Note: the PDK is modified. The flow below ran on ASAP7 with modified .lib files, in which the cells' delays, pin capacitances and power were randomly rescaled. The results are therefore not those of the original ASAP7. The other PDK files (.lef, .gds, wire RC) are unchanged.

==> src/rtl/axis_frame_arbiter_pkg.sv <==
// rtl/axis_frame_arbiter_pkg.sv - shared types and constants for the frame arbiter
package axis_frame_arbiter_pkg;

    typedef enum logic {
        ST_IDLE  = 1'b0,
        ST_GRANT = 1'b1
    } state_t;

    localparam int SOF_BIT   = 0;
    localparam int SID_WIDTH = 1;

    typedef logic [SID_WIDTH-1:0] sid_t;

endpackage

==> src/rtl/axis_rr_picker.sv <==
// rtl/axis_rr_picker.sv - combinational two-way round-robin picker
module axis_rr_picker
    import axis_frame_arbiter_pkg::*;
(
    input  logic [1:0] req,
    input  sid_t       last_ptr,
    output logic       grant_valid,
    output sid_t       grant_id
);

    // A lone requester wins; with two, the one not served last wins.
    always_comb begin
        grant_valid = |req;
        if (req == 2'b11) begin
            grant_id = ~last_ptr;
        end else begin
            grant_id = sid_t'(req[1]);
        end
    end

endmodule

==> src/rtl/axis_frame_arbiter.sv <==
// rtl/axis_frame_arbiter.sv - frame-granular two-source AXIS arbiter (optional watchdog: AXIS_FRAME_ARBITER_TIMEOUT_EN)
module axis_frame_arbiter
    import axis_frame_arbiter_pkg::*;
#(
    parameter int AXIS_DATA_WIDTH      = 8,
    parameter int AXIS_DATA_USER_WIDTH = 1,
    parameter int LINE_COUNT_WIDTH     = 16,
    parameter int TIMEOUT_CYCLES       = 1000000
) (
    input  logic                            i_axi_clk,
    input  logic                            i_axi_rst,
    input  logic                            i_enable,
    input  logic [LINE_COUNT_WIDTH-1:0]     i_lines_per_frame,
    input  logic                            i_clear,
    input  logic [AXIS_DATA_USER_WIDTH-1:0] i_s0_tuser,
    input  logic                            i_s0_tvalid,
    input  logic                            i_s0_tlast,
    input  logic [AXIS_DATA_WIDTH-1:0]      i_s0_tdata,
    output logic                            o_s0_tready,
    input  logic [AXIS_DATA_USER_WIDTH-1:0] i_s1_tuser,
    input  logic                            i_s1_tvalid,
    input  logic                            i_s1_tlast,
    input  logic [AXIS_DATA_WIDTH-1:0]      i_s1_tdata,
    output logic                            o_s1_tready,
    output logic [AXIS_DATA_USER_WIDTH-1:0] o_m_tuser,
    output logic                            o_m_tvalid,
    output logic                            o_m_tlast,
    output logic [AXIS_DATA_WIDTH-1:0]      o_m_tdata,
    input  logic                            i_m_tready,
    output logic                            o_busy,
    output logic                            o_grant_id,
    output logic                            o_short_frame_stb,
    output logic                            o_timeout
);

    state_t                              state;
    sid_t                                grant_id;
    sid_t                                last_ptr;
    logic                                first_beat;
    logic [LINE_COUNT_WIDTH-1:0]         line_cnt;
    logic [LINE_COUNT_WIDTH-1:0]         cnt_inc;
    logic                                short_stb;

    logic                                s0_req;
    logic                                s1_req;
    logic                                pick_valid;
    sid_t                                pick_id;

    logic [AXIS_DATA_USER_WIDTH-1:0]     g_user;
    logic                                g_valid;
    logic                                g_last;
    logic [AXIS_DATA_WIDTH-1:0]          g_data;
    logic                                g_abort;
    logic                                g_hs;
    logic                                frame_done;

    assign s0_req = i_s0_tvalid & i_s0_tuser[SOF_BIT];
    assign s1_req = i_s1_tvalid & i_s1_tuser[SOF_BIT];

    axis_rr_picker u_picker (
        .req         ({s1_req, s0_req}),
        .last_ptr    (last_ptr),
        .grant_valid (pick_valid),
        .grant_id    (pick_id)
    );

    // Select the granted source's stream fields.
    always_comb begin
        if (grant_id == sid_t'(1)) begin
            g_user  = i_s1_tuser;
            g_valid = i_s1_tvalid;
            g_last  = i_s1_tlast;
            g_data  = i_s1_tdata;
        end else begin
            g_user  = i_s0_tuser;
            g_valid = i_s0_tvalid;
            g_last  = i_s0_tlast;
            g_data  = i_s0_tdata;
        end
    end

    // A fresh SOF after the first beat cuts the frame short and is held back for re-arbitration.
    assign g_abort = (state == ST_GRANT) && g_valid && g_user[SOF_BIT] && !first_beat;
    assign g_hs    = (state == ST_GRANT) && g_valid && i_m_tready && !g_abort;
    assign cnt_inc = (&line_cnt) ? line_cnt : line_cnt + 1'b1;
    assign frame_done = g_hs && g_last && (i_lines_per_frame != '0) && (cnt_inc == i_lines_per_frame);

    // Handshake routing: drop pre-SOF beats in IDLE, pass the granted source straight through in GRANT.
    always_comb begin
        o_s0_tready = 1'b0;
        o_s1_tready = 1'b0;
        o_m_tvalid  = 1'b0;
        o_m_tuser   = g_user;
        o_m_tlast   = g_last;
        o_m_tdata   = g_data;
        if (i_axi_rst) begin
            if (state == ST_IDLE) begin
                o_s0_tready = i_s0_tvalid & ~i_s0_tuser[SOF_BIT];
                o_s1_tready = i_s1_tvalid & ~i_s1_tuser[SOF_BIT];
            end else if (!g_abort) begin
                o_m_tvalid = g_valid;
                if (grant_id == sid_t'(1)) begin
                    o_s1_tready = i_m_tready;
                end else begin
                    o_s0_tready = i_m_tready;
                end
            end
        end
    end

`ifdef AXIS_FRAME_ARBITER_TIMEOUT_EN
    localparam int STALL_W = (TIMEOUT_CYCLES > 1) ? $clog2(TIMEOUT_CYCLES) : 1;
    localparam logic [STALL_W-1:0] STALL_LAST = STALL_W'(TIMEOUT_CYCLES - 1);

    logic [STALL_W-1:0] stall_cnt;
    logic               timeout_q;
    logic               stall_hit;

    assign stall_hit = (state == ST_GRANT) && !g_hs && !g_abort && (stall_cnt == STALL_LAST);
    assign o_timeout = timeout_q;

    // Watchdog: count granted cycles without a handshake; sticky flag cleared by i_clear unless set again.
    always_ff @(posedge i_axi_clk) begin
        if (!i_axi_rst) begin
            stall_cnt <= '0;
            timeout_q <= 1'b0;
        end else begin
            if (i_clear) begin
                timeout_q <= 1'b0;
            end
            if (state != ST_GRANT || g_hs || g_abort || stall_hit) begin
                stall_cnt <= '0;
            end else begin
                stall_cnt <= stall_cnt + 1'b1;
            end
            if (stall_hit) begin
                timeout_q <= 1'b1;
            end
        end
    end
`else
    localparam int unused_timeout_cycles = TIMEOUT_CYCLES;
    logic unused_clear;
    logic stall_hit;
    assign unused_clear = i_clear;
    assign stall_hit    = 1'b0;
    assign o_timeout    = 1'b0;
`endif

    // Frame FSM: arbitrate on SOF in IDLE, hold the grant until line count, early SOF or stall.
    always_ff @(posedge i_axi_clk) begin
        if (!i_axi_rst) begin
            state      <= ST_IDLE;
            grant_id   <= '0;
            last_ptr   <= sid_t'(1);
            first_beat <= 1'b0;
            line_cnt   <= '0;
            short_stb  <= 1'b0;
        end else begin
            short_stb <= 1'b0;
            case (state)
                ST_IDLE: begin
                    if (i_enable && pick_valid) begin
                        state      <= ST_GRANT;
                        grant_id   <= pick_id;
                        first_beat <= 1'b1;
                        line_cnt   <= '0;
                    end
                end
                ST_GRANT: begin
                    if (g_abort) begin
                        state     <= ST_IDLE;
                        line_cnt  <= '0;
                        short_stb <= (i_lines_per_frame != '0);
                    end else if (frame_done) begin
                        state    <= ST_IDLE;
                        line_cnt <= '0;
                        last_ptr <= grant_id;
                    end else if (g_hs) begin
                        first_beat <= 1'b0;
                        if (g_last) begin
                            line_cnt <= cnt_inc;
                        end
                    end else if (stall_hit) begin
                        state    <= ST_IDLE;
                        line_cnt <= '0;
                        last_ptr <= grant_id;
                    end
                end
                default: state <= ST_IDLE;
            endcase
        end
    end

    assign o_busy            = (state == ST_GRANT);
    assign o_grant_id        = grant_id;
    assign o_short_frame_stb = short_stb;

endmodule

==> config.mk <==
export PLATFORM = asap7
export DESIGN_NAME = axis_frame_arbiter
export DESIGN_NICKNAME = d
export VERILOG_FILES = /design/src/rtl/axis_frame_arbiter_pkg.sv /design/src/rtl/axis_rr_picker.sv /design/src/rtl/axis_frame_arbiter.sv
export SDC_FILE = /design/constraint.sdc
export NUM_CORES = 1
export LEC_CHECK = 0
export ABC_AREA = 1
export BUFFER_PORTS_ARGS = -buffer_cell BUFx3_ASAP7_75t_R
export CORE_MARGIN = 0.75
export CORE_UTILIZATION = 56
export CORNER = TC
export CTS_CLUSTER_DIAMETER = 40
export DETAILED_ROUTE_END_ITERATION = 10
export PLACE_DENSITY = 0.79
export SKIP_LAST_GASP = 1
export SLEW_MARGIN = 5
export SYNTH_ARGS = -nofsm -noshare
export SYNTH_HDL_FRONTEND = slang
export SYNTH_SLANG_ARGS = --single-unit
export TC_NLDM_LIB_FILES = /design/modified/asap7sc7p5t_AO_RVT_TT_nldm_211120.lib /design/modified/asap7sc7p5t_INVBUF_RVT_TT_nldm_220122.lib /design/modified/asap7sc7p5t_OA_RVT_TT_nldm_211120.lib /design/modified/asap7sc7p5t_SIMPLE_RVT_TT_nldm_211120.lib /design/modified/asap7sc7p5t_SEQ_RVT_TT_nldm_220123.lib
==> constraint.sdc <==
# times in ps, capacitances in fF
create_clock -name i_axi_clk -period 640 [get_ports i_axi_clk]
set_input_delay 32 -clock i_axi_clk [delete_from_list [all_inputs] [get_ports i_axi_clk]]
set_output_delay 32 -clock i_axi_clk [all_outputs]
set_load 2 [all_outputs]
==> asap7_excerpts/config.mk <==
# From asap7/config.mk (excerpt)
# A value set with ?= is a default, which the design's own settings replace.
export DONT_USE_CELLS          = *x1p*_ASAP7* *xp*_ASAP7*
export DONT_USE_CELLS          += SDF* ICG*
export IO_PLACER_H             ?= M4
export IO_PLACER_V             ?= M5
export MIN_ROUTING_LAYER       ?= M2
export MIN_CLK_ROUTING_LAYER   ?= M4
export MAX_ROUTING_LAYER       ?= M7
==> asap7_excerpts/tech.lef <==
# From asap7/lef/asap7_tech_1x_201209.lef (excerpt)
LAYER M1
  TYPE ROUTING ;
  DIRECTION VERTICAL ;
  PITCH 0.036 ;
  WIDTH 0.018 ;
END M1
LAYER M2
  TYPE ROUTING ;
  DIRECTION HORIZONTAL ;
  WIDTH 0.018 ;
  PITCH 0.045 0.036 ;
END M2
LAYER M3
  TYPE ROUTING ;
  DIRECTION VERTICAL ;
  PITCH 0.036 ;
  WIDTH 0.018 ;
END M3
LAYER M4
  TYPE ROUTING ;
  DIRECTION HORIZONTAL ;
  PITCH 0.048 ;
  WIDTH 0.024 ;
END M4
LAYER M5
  TYPE ROUTING ;
  DIRECTION VERTICAL ;
  PITCH 0.048 ;
  WIDTH 0.024 ;
END M5
LAYER M6
  TYPE ROUTING ;
  DIRECTION HORIZONTAL ;
  PITCH 0.064 ;
  WIDTH 0.032 ;
END M6
LAYER M7
  TYPE ROUTING ;
  DIRECTION VERTICAL ;
  PITCH 0.064 ;
  WIDTH 0.032 ;
  TYPE ROUTING ;
  DIRECTION VERTICAL ;
END M7
# From asap7/lef/asap7sc7p5t_28_R_1x_220121a.lef (excerpt)
SITE asap7sc7p5t
  CLASS CORE ;
  SIZE 0.054 BY 0.270 ;
END asap7sc7p5t
==> asap7_excerpts/setRC.tcl <==
# From asap7/setRC.tcl (excerpt)
# Resistance in kohm and capacitance in fF, per um of wire. Final timing uses extracted values instead.
set_layer_rc -layer M2 -resistance 4.62311E-02 -capacitance 1.84542E-01
set_layer_rc -layer M3 -resistance 3.63251E-02 -capacitance 1.53955E-01
set_layer_rc -layer M4 -resistance 2.03083E-02 -capacitance 1.89434E-01
set_layer_rc -layer M5 -resistance 1.93005E-02 -capacitance 1.71593E-01
set_layer_rc -layer M6 -resistance 1.18619E-02 -capacitance 1.76146E-01
set_layer_rc -layer M7 -resistance 1.25311E-02 -capacitance 1.47030E-01
set_wire_rc -signal -resistance 3.23151E-02 -capacitance 1.73323E-01
set_wire_rc -clock -resistance 5.13971E-02 -capacitance 1.44549E-01
==> asap7_excerpts/modified/cells.lib <==
/* Modified .lib (not the original ASAP7 values) */
/* Excerpt of the modified library that the flow read. It holds, for a selection of cell families,
   the type with the most total area after synthesis of run 1. It also covers part of the worst
   setup path after synthesis of run 1. Some of that path's arcs have their delay table, with only
   the index points near the path's slews and loads. Where several tables fit an arc's edges, the
   slowest sets its delay; tables that set no delay on this path are left out. Further tables are
   examples, with their first few index points only. Units and nominal conditions, the same in each
   file, are given once. Everything else is left out. */
/* /design/modified/asap7sc7p5t_AO_RVT_TT_nldm_211120.lib (modified) */
library (asap7sc7p5t_AO_RVT_TT_nldm_211120) {
  delay_model : table_lookup;
  capacitive_load_unit (1,ff);
  leakage_power_unit : "1pW";
  time_unit : "1ps";
  voltage_unit : "1V";
  input_threshold_pct_fall : 50;
  input_threshold_pct_rise : 50;
  nom_voltage : 0.7;
  output_threshold_pct_fall : 50;
  output_threshold_pct_rise : 50;
  slew_lower_threshold_pct_fall : 10;
  slew_lower_threshold_pct_rise : 10;
  slew_upper_threshold_pct_fall : 90;
  slew_upper_threshold_pct_rise : 90;
  lu_table_template (delay_template_7x7_x1) {
    variable_1 : input_net_transition;
    variable_2 : total_output_net_capacitance;
  }
  power_lut_template (power_template_7x7_x1) {
    variable_1 : input_transition_time;
    variable_2 : total_output_net_capacitance;
  }
  cell (AOI21x1_ASAP7_75t_R) {
    area : 0.11664;
    leakage_power () {
      value : 232.335;
    }
    pin (Y) {
      direction : output;
      function : "(!A1 * !B) + (!A2 * !B)";
      max_capacitance : 23.04;
      timing () {
        related_pin : "A2";
        timing_sense : negative_unate;
        timing_type : combinational;
        cell_rise (delay_template_7x7_x1) {
          index_1 ("5, 10");
          index_2 ("0.36, 0.72, 1.44, 2.88, 5.76, 11.52, 23.04");
          values ( \
            "6.43588, 7.48498, 9.55022, 13.6394, 21.7876, 38.0448, 70.5362", \
            "7.44965, 8.48603, 10.5768, 14.6706, 22.8337, 39.0967, 71.5731" \
          );
        }
      }
      internal_power () {
        related_pin : "B";
        when : "(!A1 * !A2)";
        rise_power (power_template_7x7_x1) {
          index_1 ("5, 10, 20");
          index_2 ("0.36, 0.72");
          values ( \
            "0.279023, 0.283364", \
            "0.272703, 0.278103", \
            "0.272415, 0.272348" \
          );
        }
      }
    }
    pin (A1) {
      direction : input;
      capacitance : 1.1459;
    }
    pin (A2) {
      direction : input;
      capacitance : 0.992188;
    }
    pin (B) {
      direction : input;
      capacitance : 1.1684;
    }
  }
}
/* /design/modified/asap7sc7p5t_INVBUF_RVT_TT_nldm_220122.lib (modified) */
library (asap7sc7p5t_INVBUF_RVT_TT_nldm_211120) {
  lu_table_template (delay_template_7x7_x1) {
    variable_1 : input_net_transition;
    variable_2 : total_output_net_capacitance;
  }
  cell (BUFx12f_ASAP7_75t_R) {
    area : 0.26244;
    pin (Y) {
      direction : output;
      function : "A";
      max_capacitance : 368.64;
      timing () {
        related_pin : "A";
        timing_sense : positive_unate;
        timing_type : combinational;
        cell_rise (delay_template_7x7_x1) {
          index_1 ("5, 10, 20, 40");
          index_2 ("5.76, 11.52, 23.04");
          values ( \
            "11.6934, 13.6869, 17.1494", \
            "13.06, 15.0512, 18.5173", \
            "15.5494, 17.5311, 20.9997", \
            "19.2977, 21.3308, 24.8696" \
          );
        }
      }
    }
    pin (A) {
      direction : input;
      capacitance : 3.04574;
    }
  }
  cell (BUFx2_ASAP7_75t_R) {
    area : 0.0729;
    leakage_power () {
      value : 357.436;
    }
    pin (Y) {
      direction : output;
      function : "A";
      max_capacitance : 92.16;
    }
    pin (A) {
      direction : input;
      capacitance : 0.694563;
    }
  }
  cell (INVx1_ASAP7_75t_R) {
    area : 0.04374;
    leakage_power () {
      value : 70.0876;
    }
    pin (Y) {
      direction : output;
      function : "!A";
      max_capacitance : 46.08;
      timing () {
        related_pin : "A";
        timing_sense : negative_unate;
        timing_type : combinational;
        cell_rise (delay_template_7x7_x1) {
          index_1 ("5, 10, 20");
          index_2 ("0.72, 1.44");
          values ( \
            "4.07522, 5.80634", \
            "5.13262, 6.85338", \
            "6.83999, 9.00847" \
          );
        }
      }
    }
    pin (A) {
      direction : input;
      capacitance : 0.824504;
    }
  }
}
/* /design/modified/asap7sc7p5t_OA_RVT_TT_nldm_211120.lib (modified) */
library (asap7sc7p5t_OA_RVT_TT_nldm_211120) {
  lu_table_template (delay_template_7x7_x1) {
    variable_1 : input_net_transition;
    variable_2 : total_output_net_capacitance;
  }
  cell (OA21x2_ASAP7_75t_R) {
    area : 0.10206;
    leakage_power () {
      value : 222.278;
    }
    pin (Y) {
      direction : output;
      function : "(A1 * B) + (A2 * B)";
      max_capacitance : 92.16;
      timing () {
        related_pin : "A1";
        timing_sense : positive_unate;
        timing_type : combinational;
        cell_rise (delay_template_7x7_x1) {
          index_1 ("5, 10");
          index_2 ("1.44, 2.88");
          values ( \
            "22.5073, 26.4426", \
            "24.1302, 28.0628" \
          );
        }
      }
    }
    pin (A1) {
      direction : input;
      capacitance : 0.748823;
    }
    pin (A2) {
      direction : input;
      capacitance : 0.789603;
    }
    pin (B) {
      direction : input;
      capacitance : 0.773083;
    }
  }
}
/* /design/modified/asap7sc7p5t_SIMPLE_RVT_TT_nldm_211120.lib (modified) */
library (asap7sc7p5t_SIMPLE_RVT_TT_nldm_211120) {
  lu_table_template (delay_template_7x7_x1) {
    variable_1 : input_net_transition;
    variable_2 : total_output_net_capacitance;
  }
  power_lut_template (power_template_7x7_x1) {
    variable_1 : input_transition_time;
    variable_2 : total_output_net_capacitance;
  }
  cell (AND2x2_ASAP7_75t_R) {
    area : 0.08748;
    leakage_power () {
      value : 347.504;
    }
    pin (Y) {
      direction : output;
      function : "(A * B)";
      max_capacitance : 92.16;
      timing () {
        related_pin : "A";
        timing_sense : positive_unate;
        timing_type : combinational;
        cell_rise (delay_template_7x7_x1) {
          index_1 ("5, 10, 20");
          index_2 ("1.44, 2.88");
          values ( \
            "13.5389, 16.0355", \
            "14.3828, 16.8719", \
            "15.9913, 18.4761" \
          );
        }
      }
    }
    pin (A) {
      direction : input;
      capacitance : 0.488159;
    }
    pin (B) {
      direction : input;
      capacitance : 0.531585;
    }
  }
  cell (NAND2x1_ASAP7_75t_R) {
    area : 0.08748;
    leakage_power () {
      value : 126.817;
    }
    pin (Y) {
      direction : output;
      function : "(!A) + (!B)";
      max_capacitance : 46.08;
      internal_power () {
        related_pin : "B";
        rise_power (power_template_7x7_x1) {
          index_1 ("5, 10, 20");
          index_2 ("0.72, 1.44");
          values ( \
            "0.290843, 0.302412", \
            "0.2794, 0.288465", \
            "0.268081, 0.274979" \
          );
        }
      }
    }
    pin (A) {
      direction : input;
      capacitance : 1.32685;
    }
    pin (B) {
      direction : input;
      capacitance : 1.32704;
    }
  }
  cell (NAND2x2_ASAP7_75t_R) {
    area : 0.1458;
    pin (Y) {
      direction : output;
      function : "(!A) + (!B)";
      max_capacitance : 92.16;
      timing () {
        related_pin : "A";
        timing_sense : negative_unate;
        timing_type : combinational;
        cell_fall (delay_template_7x7_x1) {
          index_1 ("10, 20, 40");
          index_2 ("1.44, 2.88");
          values ( \
            "4.99265, 6.21123", \
            "5.99868, 7.42955", \
            "7.45013, 9.2238" \
          );
        }
      }
    }
    pin (A) {
      direction : input;
      capacitance : 2.57555;
    }
    pin (B) {
      direction : input;
      capacitance : 2.73296;
    }
  }
  cell (NOR2x1_ASAP7_75t_R) {
    area : 0.08748;
    leakage_power () {
      value : 196.13;
    }
    pin (Y) {
      direction : output;
      function : "(!A * !B)";
      max_capacitance : 46.08;
    }
    pin (A) {
      direction : input;
      capacitance : 1.15156;
    }
    pin (B) {
      direction : input;
      capacitance : 1.16976;
    }
  }
  cell (NOR2x2_ASAP7_75t_R) {
    area : 0.1458;
    pin (Y) {
      direction : output;
      function : "(!A * !B)";
      max_capacitance : 92.16;
      timing () {
        related_pin : "A";
        timing_sense : negative_unate;
        timing_type : combinational;
        cell_fall (delay_template_7x7_x1) {
          index_1 ("5, 10, 20, 40, 80");
          index_2 ("1.44, 2.88, 5.76, 11.52, 23.04");
          values ( \
            "5.87106, 7.53449, 10.7355, 17.0672, 29.6652", \
            "6.99996, 8.64695, 11.8752, 18.2413, 30.8069", \
            "9.10295, 11.0054, 14.2478, 20.58, 33.0939", \
            "12.0955, 14.6799, 18.7558, 25.3203, 38.0881", \
            "16.2703, 19.6063, 25.283, 34.0355, 47.6655" \
          );
        }
      }
    }
    pin (A) {
      direction : input;
      capacitance : 2.22041;
    }
    pin (B) {
      direction : input;
      capacitance : 2.35845;
    }
  }
  cell (OR3x1_ASAP7_75t_R) {
    area : 0.08748;
    leakage_power () {
      value : 147.192;
    }
    pin (Y) {
      direction : output;
      function : "(A) + (B) + (C)";
      max_capacitance : 46.08;
      timing () {
        related_pin : "A";
        timing_sense : positive_unate;
        timing_type : combinational;
        cell_rise (delay_template_7x7_x1) {
          index_1 ("5, 10");
          index_2 ("0.72, 1.44");
          values ( \
            "9.18024, 11.2918", \
            "10.3365, 12.4441" \
          );
        }
      }
    }
    pin (A) {
      direction : input;
      capacitance : 0.703896;
    }
    pin (B) {
      direction : input;
      capacitance : 0.658144;
    }
    pin (C) {
      direction : input;
      capacitance : 0.658484;
    }
  }
  cell (TIELOx1_ASAP7_75t_R) {
    area : 0.04374;
    leakage_power () {
      value : 3.60919;
    }
    pin (L) {
      direction : output;
      function : "0";
    }
  }
  cell (XOR2x2_ASAP7_75t_R) {
    area : 0.16038;
    leakage_power () {
      value : 303.905;
    }
    pin (Y) {
      direction : output;
      function : "(A * !B) + (!A * B)";
      max_capacitance : 92.16;
      timing () {
        related_pin : "A";
        timing_sense : negative_unate;
        timing_type : combinational;
        when : "B";
        cell_rise (delay_template_7x7_x1) {
          index_1 ("5, 10");
          index_2 ("1.44, 2.88");
          values ( \
            "29.5931, 33.0999", \
            "31.0943, 34.5948" \
          );
        }
      }
    }
    pin (A) {
      direction : input;
      capacitance : 0.994504;
    }
    pin (B) {
      direction : input;
      capacitance : 1.04979;
    }
  }
}
/* /design/modified/asap7sc7p5t_SEQ_RVT_TT_nldm_220123.lib (modified) */
library (asap7sc7p5t_SEQ_RVT_TT_nldm_220123) {
  lu_table_template (delay_template_7x7) {
    variable_1 : input_net_transition;
    variable_2 : total_output_net_capacitance;
  }
  power_lut_template (passive_power_template_7x1) {
    variable_1 : input_transition_time;
  }
  cell (DFFHQNx1_ASAP7_75t_R) {
    area : 0.2916;
    leakage_power () {
      value : 392.85;
    }
    pin (QN) {
      direction : output;
      function : "IQN";
      max_capacitance : 46.08;
      timing () {
        related_pin : "CLK";
        timing_sense : non_unate;
        timing_type : rising_edge;
        cell_rise (delay_template_7x7) {
          index_1 ("5, 10, 20");
          index_2 ("2.88, 5.76, 11.52");
          values ( \
            "44.1742, 54.0219, 71.5115", \
            "45.4566, 55.3029, 72.7926", \
            "47.8681, 57.7152, 75.2047" \
          );
        }
      }
    }
    pin (CLK) {
      direction : input;
      capacitance : 0.512715;
      internal_power () {
        when : "(!D * !QN)";
        fall_power (passive_power_template_7x1) {
          index_1 ("5, 10");
          values ( \
            "0.786157, 0.781455" \
          );
        }
      }
    }
    pin (D) {
      direction : input;
      capacitance : 0.603528;
    }
    ff (IQN,IQNN) {
      clocked_on : "CLK";
      next_state : "!D";
    }
  }
}
# results with the modified .lib
* Cells and area after synthesis of run 1, for the excerpt's cell types
** Cells by type
- NAND2x1 :: count 94, total area 8.223 um2
- DFFHQNx1 :: count 21, total area 6.124 um2
- AOI21x1 :: count 35, total area 4.082 um2
- NOR2x1 :: count 34, total area 2.974 um2
- AND2x2 :: count 31, total area 2.712 um2
- INVx1 :: count 52, total area 2.274 um2
- NAND2x2 :: count 8, total area 1.166 um2
- XOR2x2 :: count 3, total area 0.481 um2
- BUFx2 :: count 6, total area 0.437 um2
- NOR2x2 :: count 3, total area 0.437 um2
- BUFx12f :: count 1, total area 0.262 um2
- OR3x1 :: count 3, total area 0.262 um2
- OA21x2 :: count 1, total area 0.102 um2
- TIELOx1 :: count 1, total area 0.044 um2
- types not in the excerpt (13) :: count 62, total area 8.077 um2
- total :: count 355, total area 37.660 um2

* Worst setup path after synthesis of run 1, arc by arc
No wires, ideal clock.
** Launch
- Kind :: register -> register
- Launch clock arrival :: 0.0 ps
** Arcs
- DFFHQNx1 :: timing arc CLK -> QN, edges rise -> rise, slew at the input 0.0 ps, fanout 5, load capacitance 6.98 fF, cell delay 56.4 ps, output arrival 56.4 ps
- NOR2x2 :: timing arc A -> Y, edges rise -> fall, slew at the input 52.4 ps, fanout 3, load capacitance 4.03 fF, cell delay 18.0 ps, output arrival 74.5 ps
- NAND2x2 :: timing arc A -> Y, edges fall -> rise, slew at the input 19.0 ps, fanout 4, load capacitance 5.89 fF, cell delay 13.9 ps, output arrival 88.4 ps
- NOR2x2 :: timing arc A -> Y, edges rise -> fall, slew at the input 19.2 ps, fanout 10, load capacitance 14.46 fF, cell delay 23.6 ps, output arrival 112.0 ps
- NAND2x2 :: timing arc A -> Y, edges fall -> rise, slew at the input 36.7 ps, fanout 2, load capacitance 4.61 fF, cell delay 16.1 ps, output arrival 128.0 ps
- BUFx12f :: timing arc A -> Y, edges rise -> rise, slew at the input 18.4 ps, fanout 10, load capacitance 19.72 fF, cell delay 19.6 ps, output arrival 147.6 ps
- NAND2x2 :: timing arc A -> Y, edges rise -> fall, slew at the input 15.9 ps, fanout 2, load capacitance 1.47 fF, cell delay 5.6 ps, output arrival 153.2 ps
- XOR2x2 :: timing arc A -> Y, edges fall -> rise, slew at the input 6.2 ps, fanout 1, load capacitance 1.17 fF, cell delay 29.3 ps, output arrival 182.5 ps
- AOI21x1 :: timing arc B -> Y, edges rise -> fall, slew at the input 10.6 ps, fanout 1, load capacitance 1.28 fF, cell delay 7.3 ps, output arrival 189.8 ps
- NAND2x1 :: timing arc A -> Y, edges fall -> rise, slew at the input 10.7 ps, fanout 1, load capacitance 2.14 fF, cell delay 10.4 ps, output arrival 200.2 ps
- NOR2x2 :: timing arc A -> Y, edges rise -> fall, slew at the input 14.6 ps, fanout 2, load capacitance 2.32 fF, cell delay 9.1 ps, output arrival 209.3 ps
- AOI21x1 :: timing arc A2 -> Y, edges fall -> rise, slew at the input 9.7 ps, fanout 8, load capacitance 5.96 fF, cell delay 23.3 ps, output arrival 232.6 ps
- NAND2x1 :: timing arc B -> Y, edges rise -> fall, slew at the input 42.0 ps, fanout 1, load capacitance 2.73 fF, cell delay 13.0 ps, output arrival 245.6 ps
- NAND2x2 :: timing arc B -> Y, edges fall -> rise, slew at the input 15.6 ps, fanout 7, load capacitance 9.26 fF, cell delay 16.1 ps, output arrival 261.7 ps
- BUFx4f :: timing arc A -> Y, edges rise -> rise, slew at the input 27.1 ps, fanout 10, load capacitance 13.25 fF, cell delay 26.5 ps, output arrival 288.2 ps
- NAND2x1 :: timing arc B -> Y, edges rise -> fall, slew at the input 25.5 ps, fanout 1, load capacitance 0.99 fF, cell delay 6.9 ps, output arrival 295.1 ps
- AOI21x1 :: timing arc A2 -> Y, edges fall -> rise, slew at the input 7.9 ps, fanout 1, load capacitance 0.60 fF, cell delay 7.7 ps, output arrival 302.9 ps
** At the end point
- Data arrival time :: 302.9 ps
- Required time :: 624.7 ps
- Path slack :: 321.9 ps

# results with the modified .lib
==> results of run 1 <==
[where the power goes]
group | switching, W | internal [W] | total [W]
Sequential | 0.000000695 | 0.0000536 | 0.0000543
Combinational | 0.0000207 | 0.0000184 | 0.0000392
Clock | 0.0000148 | 0.00000997 | 0.0000248
[cell type report]
cell class / count / area, sq um
tie: 1 / 0.0437
timing repair buffer: 58 / 5.19
tap: 60 / 1.75
fill: 379 / 22.2
multi-input combinational: 270 / 28.1
clock buffer: 4 / 0.365
sequential: 21 / 6.12
inverter: 53 / 2.33
[per-stage QoR]
stage                     utilization  instance area (sq um)
after detailed placement        0.658                   43.5
final                           0.664                   43.9
after floorplan                     -                   37.7
after CTS                       0.664                   43.9
after global placement          0.655                   43.3
after global routing            0.664                   43.9
[path summary, 6_finish.rpt]
check | start | to | slack [ps] | cells past startpoint
min reg2reg | first_beat | first_beat | 48 | 2
max reg2reg | line_cnt[0] | line_cnt[4] | 229 | 15
max | line_cnt[0] | line_cnt[4] | 229 | 15
min | i_s1_tuser | o_grant_id | 15 | 4
[routing by layer]
metal,global-route usage,share of wire,vias up
M2,0.209,0.40,1463
M4,0.0165,0.064,38
M3,0.207,0.50,124
M7,0,0,-
M6,0,0,0
M1,-,-,1203
M5,0.0225,0.036,0
[synth_stat cells]
| master | instances |
|---|---|
| NOR2x2 | 3 |
| AOI211x1 | 1 |
| AO21x1 | 17 |
| NAND2x2 | 8 |
| OA21x2 | 1 |
| NOR3x1 | 3 |
| INVx1 | 52 |
| OR4x1 | 1 |
| BUFx2 | 6 |
| NAND3x1 | 24 |
| AND4x1 | 3 |
| NAND3x2 | 1 |
| AOI21x1 | 35 |
| XOR2x2 | 3 |
| NAND2x1 | 94 |
| DFFHQNx1 | 21 |
| AND3x1 | 6 |
| OR3x1 | 3 |
| TIELOx1 | 1 |
| INVx2 | 1 |
| BUFx6f | 2 |
| BUFx4f | 1 |
| AND2x2 | 31 |
| NOR3x2 | 1 |
| AO21x2 | 1 |
| NOR2x1 | 34 |
| BUFx12f | 1 |
[state kept, by name, indices dropped and copies added, names as in the netlist]
register	flops
o_busy	1
line_cnt	16
o_short_frame_stb	1
first_beat	1
last_ptr	1
o_grant_id	1
[critical path: stages (launching register included)]
cell      delay, ps
DFFHQNx1         66
NOR2x2           20
NAND2x2          15
NOR2x2           25
NAND2x2          47
AO21x2           29
NAND2x1           8
NAND2x1           7
AOI21x1           9
NAND2x1          11
NOR2x2            9
AOI21x1          49
AOI21x1          40
BUFx10           33
NAND2x1          10
AOI21x1           7
[kinds of logic (layout without fill, tap and decap cells)]
family / Yosys count / count (layout) / synth area share
buf+inv: 63 / 115 / 0.0914
compound gates: 55 / 55 / 0.158
simple gates: 212 / 212 / 0.574
flops: 21 / 21 / 0.163
other cells: 1 / 1 / 0.00116
xor+xnor: 3 / 3 / 0.0128
==> metrics.md, run 1 <==
| Metric | Value |
|---|---|
| Iteration-0 DRC count of the detailed router | 42 |
| Sinks on the clock net | 21 |
| Effective utilization at floorplan | 0.570 |
| Cell area after synthesis | 37.7 sq um |
| Remaining max-slew budget at the tightest pin | 0.467 |
| Clock insertion delay at the later pin of the skew report | 40 ps |
| Seq/Total Area, Yosys | 0.163 |
| Post-route fraction of the period consumed by the critical path | 0.642 |
| Average via count per standard cell | around 6.1 |
| CP Data Arrival Time | 448 ps |
| Clock buffer count from CTS | 3 |
| Maximum vdd drop | roughly 1.0 mV |
| Wire length of the first global-routing pass | 1.19 mm |
| Layout overhead on the synthesized area | 16.5% |
| Wire length reported by the detailed router | 722 um |
| Drt pass-1 iters | 2 |
| Total Power | 0.000118 W |
| Post-synth top area share | 0.218 |
| Routability congestion estimate | 0.550 |
| Crit Path Class | reg -> reg |
| Seq cells post-synth | 21 |
| Number of remaining DRC errors | 0 |
| Status | finished clean |
| Post-detailed-route count of antenna-violating nets | 0 |
| Overall track demand over capacity in global routing | 0.0950 |
| I/O Pins | 60 |
| Grt total ovfl | 0 |
| Area of the core region | between 60 and 70 sq um |
| Maximum number of pins on one net before global-route repair | 23 |
| Setup ws final | 229 ps |
| Cell leakage power | 69.8 nW |
| Clock tree from TritonCTS | built |
| Synth Area per Inst | 0.106 sq um |
| DR WL M3 | 359 um |
| Die boundary width | around 9.7 um |
| Post-synth cell types | 27 |
| Count of non-filler cells in the finished layout | 467 |
| Port bufs | 57 |
| Final setup violation count | 0 |
| Max Fanout on Critical Path | 20 |
| CTS root buffer | BUFx2 |
| M4 wire length | 46 um |
| Slew of the pin with the lowest slew margin | around 170 ps |
| Most common cell after layout, fill and taps aside | NAND2x1 |
| Fraction of final layout cells sized beyond drive strength 1 | 0.275 |
| Pins Over Slew Limit | 0 |
| Register clock-pin slew on the reported worst setup and hold paths | 35 ps |
| Number of global-route vias before repair | 2723 |
| Net count reported at finish | 451 |
| Via count | 2828 |
| Worst-case clock skew | 4.14 ps |
| Library cell with the largest summed area after synthesis | NAND2x1 |
| RSZ-0062 raised after global routing | no |
| Worst EP required | around 680 ps |
| H-tree level count | 1 |
| Pwr per Cell Area | 2700 mW/mm^2 |
| Category of the worst setup path launch point | register |
| Routed wire per std cell | 1.55 um |
| WHS | approximately 15 ps |
| Highest-count cells in the layout ignoring fill and taps | NAND2x1, BUFx3, INVx1 |
| Synthesized instance count | 355 |
| Bufs on Longest Clock Path | 2 |
| M2 wire length | 290 um |
| Number of antenna repair diodes | 0 |
| Post-CTS Repair Setup Buffers | 0 |
| Total die area | 94.1 sq um |
| Category of the worst setup path capture point | register |
| Die H | between 9 and 10 um |
| Setup_tns | 0 ps |
| Yosys warnings | 1 |
| Top post-synthesis cells by area | NAND2x1, DFFHQNx1, AOI21x1 |
| Path type of the worst min-delay path | in -> reg |
| Post-layout min period | 411 ps |
| Final HPWL from detailed placement | 585 um |
| Syn Nets | 398 |
| Placement-stage worst setup slack | ~250 ps |
| Number of cells upsized or downsized after cts | 0 |
| Post-placement cell count | 463 |
| Number of violations of the max-capacitance limit | 0 |
| FMAX | roughly 2.4 GHz |
| Row cnt | 30 |
| CTS Hold Bufs | 0 |
| Count of final hold-check violations | 0 |
No activity file was read; power rests on OpenSTA's default activity.
==> run 2, diff against run 1 <==
==> constraint.sdc (replaced) <==
# times in ps, capacitances in fF
create_clock -name i_axi_clk -period 430 [get_ports i_axi_clk]
set_input_delay 21.5 -clock i_axi_clk [delete_from_list [all_inputs] [get_ports i_axi_clk]]
set_output_delay 21.5 -clock i_axi_clk [all_outputs]
set_load 2 [all_outputs]
# results with the modified .lib
==> metrics.md, run 2 (synthesized netlist as in run 1, its figures left out) <==
| Metric | Value |
|---|---|
| Effective utilization at floorplan | 0.570 |
| RSZ-0062 raised after global routing | no |
| Max Fanout on Critical Path | 20 |
| Bufs on Longest Clock Path | 2 |
| Die H | about 9.7 um |
| Internal portion of total power | 0.000122 W |
| Top reg by flops | line_cnt |
| Most used cell, CP | NAND2x1 |
| Worst EP required | between 400 and 500 ps |
| WHS | 3.29 ps |
| Via count | 2887 |
| Drt pass-1 iters | 2 |
| Path type of the worst min-delay path | in -> reg |
| Post-route fraction of the period consumed by the critical path | 0.839 |
| Worst path max stage delay | ~65 ps |
| Iteration-0 DRC count of the detailed router | 29 |
| Average via count per standard cell | slightly above 6 |
| FMAX | between 2 and 3 GHz |
| Worst-case clock skew | 4.15 ps |
| Count of non-filler cells in the finished layout | 469 |
| Total die area | 94.1 sq um |
| Number of antenna repair diodes | 0 |
| Net count reported at finish | around 450 |
| Proportion of power drawn by the clock network | 0.207 |
| Highest-count cells in the layout ignoring fill and taps | NAND2x1, BUFx3, INVx1 |
| Routability congestion estimate | 0.557 |
| Post-layout min period | about 360 ps |
| Row cnt | 30 |
| Remaining max-slew budget at the tightest pin | 0.462 |
| Crit Path Class | reg -> reg |
| Number of remaining DRC errors | 0 |
| Post-placement cell count | 465 |
| Fraction of final layout cells sized beyond drive strength 1 | 0.279 |
| Cell leakage power | 69.9 nW |
| Category of the worst setup path capture point | register |
| Area of the core region | 66.0 sq um |
| Clock buffer count from CTS | 3 |
| CP max-delay cell | DFFHQNx1 |
| Register clock-pin slew on the reported worst setup and hold paths | 34 ps |
| Number of global-route vias before repair | 2815 |
| Die boundary width | about 9.7 um |
| Layout overhead on the synthesized area | 16.6% |
| Status | finished clean |
| Clock tree from TritonCTS | built |
| Setup_tns | 0 ps |
| Count of final hold-check violations | 0 |
| Final setup violation count | 0 |
| CTS Hold Bufs | 0 |
| Number of violations of the max-capacitance limit | 0 |
| I/O Pins | 60 |
| Portion of total power attributed to sequential cells | 0.461 |
| Category of the worst setup path launch point | register |
| Overall track demand over capacity in global routing | 0.0963 |
| Final HPWL from detailed placement | 588 um |
| Worst-path cell chain | NOR2x2 > NAND2x2 > NOR2x2 > NAND2x2 > AO21x2 > NAND2x1 > NAND2x1 > AOI21x1 > NAND2x1 > NOR2x2 > AOI21x1 > NAND2x1 > NAND2x2 > NAND2x1 > AOI21x1 |
| Sinks on the clock net | 21 |
| Grt total ovfl | 0 |
| Slew of the pin with the lowest slew margin | between 150 and 200 ps |
| Maximum number of pins on one net before global-route repair | 23 |
| Clock insertion delay at the later pin of the skew report | 40 ps |
| Number of cells upsized or downsized after cts | 0 |
| Post-detailed-route count of antenna-violating nets | 0 |
| Pwr per Cell Area | 3990 mW/mm^2 |
| Port bufs | 57 |
| CTS root buffer | BUFx2 |
| Wire length reported by the detailed router | approximately 710 um |
| H-tree level count | 1 |
| Post-CTS Repair Setup Buffers | 0 |
| Routed wire per std cell | around 1.5 um |
| Comb pwr share | 0.332 |
| Maximum vdd drop | 1.16 mV |
| Pins Over Slew Limit | 0 |
| Most common cell after layout, fill and taps aside | NAND2x1 |
| Net switching power of the design | 0.0000532 W |
| Number of flip-flops under the largest register name | 16 |
| Net Sw Frac | 0.304 |
| Wire length of the first global-routing pass | approximately 1.2 mm |
| CP Data Arrival Time | 390 ps |
-- run 2: worst paths after layout --
path,cells past startpoint,to,slack (ps),start
worst min register to register,2,first_beat,47,first_beat
worst max register to register,15,line_cnt[11],69,line_cnt[0]
worst min-delay path,4,o_grant_id,3,i_s1_tvalid
worst max-delay path,15,line_cnt[11],69,line_cnt[0]
-- run 2: per-layer routing --
metal  global-route usage  up-vias  routed length [um]
M2                  0.215     1501                 279
M3                  0.203      137                 356
M6                      0        0                   0
M1                      -     1208                   -
M5                 0.0269        0                  27
M4                 0.0186       41                  50
M7                      0        -                   0
-- run 2: final cells by class --
cell class,instances,area [sq um]
clock buffers,4,0.365
fillers,373,22.1
inverters,53,2.33
multi-input cells,270,28.1
flip-flops and latches,21,6.12
well taps,60,1.75
tie cells,1,0.0437
repair buffers,60,5.25
-- run 2: worst max-delay path: cells and delay by family, from the launching register on --
kind	cells	cell delay (ps)
AOI/OAI and AO/OA	4	68
and+or+nand+nor	11	193
DFF	1	65
-- run 2: metrics by stage --
| stage | total power (W) | util | setup slack [ps] | cell area (sq um) |
|---|---|---|---|---|
| after global placement | 0.000142 | 0.659 | 77.1 | 43.6 |
| after global routing | 0.000179 | 0.665 | 59.0 | 43.9 |
| after CTS | 0.000175 | 0.665 | 72.9 | 43.9 |
| after floorplan | 0.000123 | - | 112 | 37.7 |
| final | 0.000175 | 0.665 | 69.3 | 43.9 |
| after detailed placement | 0.000143 | 0.659 | 76.0 | 43.6 |
-- run 2: power by group through the flow --
stage	clock [W]	combinational, W	sequential, W
global route	0.0000381	0.0000604	0.0000808
CTS	0.0000364	0.0000582	0.0000808
finish	0.0000362	0.0000581	0.0000808
global placement	0	0.0000579	0.0000844
floorplan	0	0.0000393	0.0000841
detailed placement	0	0.0000581	0.0000844
==> run 3, diff against run 2 <==
--- a/config.mk
+++ b/config.mk
@@ -8,11 +8,11 @@
 export ABC_AREA = 1
 export BUFFER_PORTS_ARGS = -buffer_cell BUFx3_ASAP7_75t_R
 export CORE_MARGIN = 0.75
-export CORE_UTILIZATION = 56
+export CORE_UTILIZATION = 51
 export CORNER = TC
 export CTS_CLUSTER_DIAMETER = 40
 export DETAILED_ROUTE_END_ITERATION = 10
-export PLACE_DENSITY = 0.79
+export PLACE_DENSITY = 0.76
 export SKIP_LAST_GASP = 1
 export SLEW_MARGIN = 5
 export SYNTH_ARGS = -nofsm -noshare
==> constraint.sdc (replaced) <==
# times in ps, capacitances in fF
create_clock -name i_axi_clk -period 330 [get_ports i_axi_clk]
set_input_delay 16.5 -clock i_axi_clk [delete_from_list [all_inputs] [get_ports i_axi_clk]]
set_output_delay 16.5 -clock i_axi_clk [all_outputs]
set_load 2 [all_outputs]
# results with the modified .lib
==> metrics.md, run 3 (synthesized netlist as in run 1, its figures left out) <==
| Metric | Value |
|---|---|
| Effective utilization at floorplan | 0.524 |
| Fraction of final layout cells sized beyond drive strength 1 | 0.308 |
| FMAX | 3.21 GHz |
| Die H | 10.1 um |
| Worst EP required | between 300 and 400 ps |
| H-tree level count | 1 |
| Total die area | 102 sq um |
| Bufs on Longest Clock Path | 2 |
| Placed inst area | around 45 sq um |
| Overall track demand over capacity in global routing | 0.0903 |
| Number of violations of the max-capacitance limit | 0 |
| Category of the worst setup path launch point | register |
| Top reg by flops | line_cnt |
| Setup_tns | 0 ps |
| Number of flip-flops under the largest register name | 16 |
| Count of final hold-check violations | 0 |
| Post-layout min period | ~310 ps |
| Remaining max-slew budget at the tightest pin | 0.466 |
| Layout overhead on the synthesized area | 21.3% |
| Category of the worst setup path capture point | register |
| Pwr per Cell Area | 5110 mW/mm^2 |
| Number of fill cells in the layout | 411 |
| Final cell area excluding filler cells | roughly 46 sq um |
| Register-to-register setup slack | roughly 18 ps |
| Worst-case clock skew | 5.01 ps |
| Number of global-route vias before repair | 2808 |
| Clock buffer count from CTS | 3 |
| Max Fanout on Critical Path | 8 |
| Reg2reg path depth | 16 |
| Clock insertion delay at the later pin of the skew report | 41 ps |
| Wire length of the first global-routing pass | 1.19 mm |
| Final setup violation count | 0 |
| Pins Over Slew Limit | 0 |
| Number of cells upsized or downsized after cts | 0 |
| Path type of the worst min-delay path | in -> reg |
| Number of antenna repair diodes | 0 |
| Drt pass-1 iters | 3 |
| Clock tree from TritonCTS | built |
| Worst setup path endpoint | line_cnt[10] |
| Number of remaining DRC errors | 0 |
| RSZ-0062 raised after global routing | no |
| Grt total ovfl | 0 |
| Die boundary width | ~10 um |
| Wire length reported by the detailed router | 725 um |
| R2r endpoint | line_cnt[10] |
| Cell leakage power | 79.5 nW |
| Via count | 2930 |
| I/O Pins | 60 |
| Iteration-0 DRC count of the detailed router | 24 |
| CTS root buffer | BUFx2 |
| Crit Path Class | reg -> reg |
| Start point of the critical path | line_cnt[6] |
| Register clock-pin slew on the reported worst setup and hold paths | 35 ps |
| Status | finished clean |
| Port bufs | 57 |
| Most common cell after layout, fill and taps aside | NAND2x1 |
| Net count reported at finish | 470 |
| Final HPWL from detailed placement | 600 um |
| Maximum vdd drop | between 2 and 2.5 mV |
| Sinks on the clock net | 21 |
| Post-route fraction of the period consumed by the critical path | 0.945 |
| Maximum number of pins on one net before global-route repair | 23 |
| Post-detailed-route count of antenna-violating nets | 0 |
| CP Data Arrival Time | 340 ps |
| Routability congestion estimate | 0.552 |
| Slew of the pin with the lowest slew margin | 171 ps |
| Worst R2R Start | line_cnt[6] |
| Highest-count cells in the layout ignoring fill and taps | NAND2x1, BUFx3, INVx1 |
| Routed wire per std cell | 1.49 um |
| Area of the core region | 71.9 sq um |
| Row cnt | 31 |
| Average via count per standard cell | 6.00 |
[run 3: changes by cell type in the layout (fill, tap and decap cells not counted)]
cell,previous run,this run
BUFx6f,1,5
BUFx2,3,5
BUFx3,60,71
[run 3: repair_timing]
action                                  4_1_cts  5_1_grt
endpoints found under the hold margin         1        0
setup buffers                                 0        3
hold buffers                                  2        0
endpoints found under the setup margin        0        1
[run 3: worst max-delay path, stage by stage, from the launching register on]
cell      delay, ps
DFFHQNx1         57
NOR2x1           17
NAND2x1          16
NOR2x2           21
NAND2x2          19
BUFx3            21
NAND2x2           6
XOR2x2           30
AOI21x1           8
NAND2x1          11
NOR2x2           10
AOI21x1          19
BUFx3            21
INVx1            13
NOR2x1           11
NAND2x1           6
AOI21x1           8
[run 3: stage by stage]
step / total power (W) / instances / worst slack (ps) / hold slack (ps) / util
finish: 0.000234 / 488 / 18.2 / 8.73 / 0.635
global route: 0.000239 / 488 / 7.49 / 7.05 / 0.635
CTS: 0.000231 / 485 / 12.6 / 7.55 / 0.630
detailed placement: 0.000187 / 479 / 16.9 / 44.6 / 0.623
global placement: 0.000186 / 479 / 19.2 / 44.7 / 0.623
floorplan: 0.000161 / 355 / 11.9 / 22.5 / -
[run 3: how the worst min path moves through the flow]
stage | start | end | slack (ps) | depth (start not counted)
final | i_enable | first_beat | 9 | 4
after global routing | i_enable | first_beat | 7 | 4
after CTS | i_enable | first_beat | 8 | 4
after detailed placement | i_s1_tvalid | o_grant_id | 45 | 4
after global placement | i_s1_tvalid | o_grant_id | 45 | 4
after floorplan | i_axi_rst | o_short_frame_stb | 23 | 2
[run 3: where the power goes]
group / leakage, nW / switching (W) / internal [W]
logic: 70.6 / 0.0000417 / 0.0000392
clock network: 1.07 / 0.0000286 / 0.0000193
registers: 7.86 / 0.000000723 / 0.000104
[run 3: metal layers]
metal  vias to the layer above  global-route usage  wire length [um]
M7                           -                   0                 0
M6                           0                   0                 0
M5                           0              0.0191                29
M4                          44              0.0231                51
M3                         117               0.196               369
M2                        1528               0.197               273
M1                        1241                   -                 -
[run 3: area by class of cell]
cell class	count	area (sq um)	share of cell area
timing repair buffer	77	6.94	0.152
tie	1	0.0437	0.000958
multi-input combinational	270	28.1	0.614
sequential	21	6.12	0.134
tap	62	1.81	0.0396
clock buffer	4	0.365	0.00798
inverter	53	2.33	0.0511
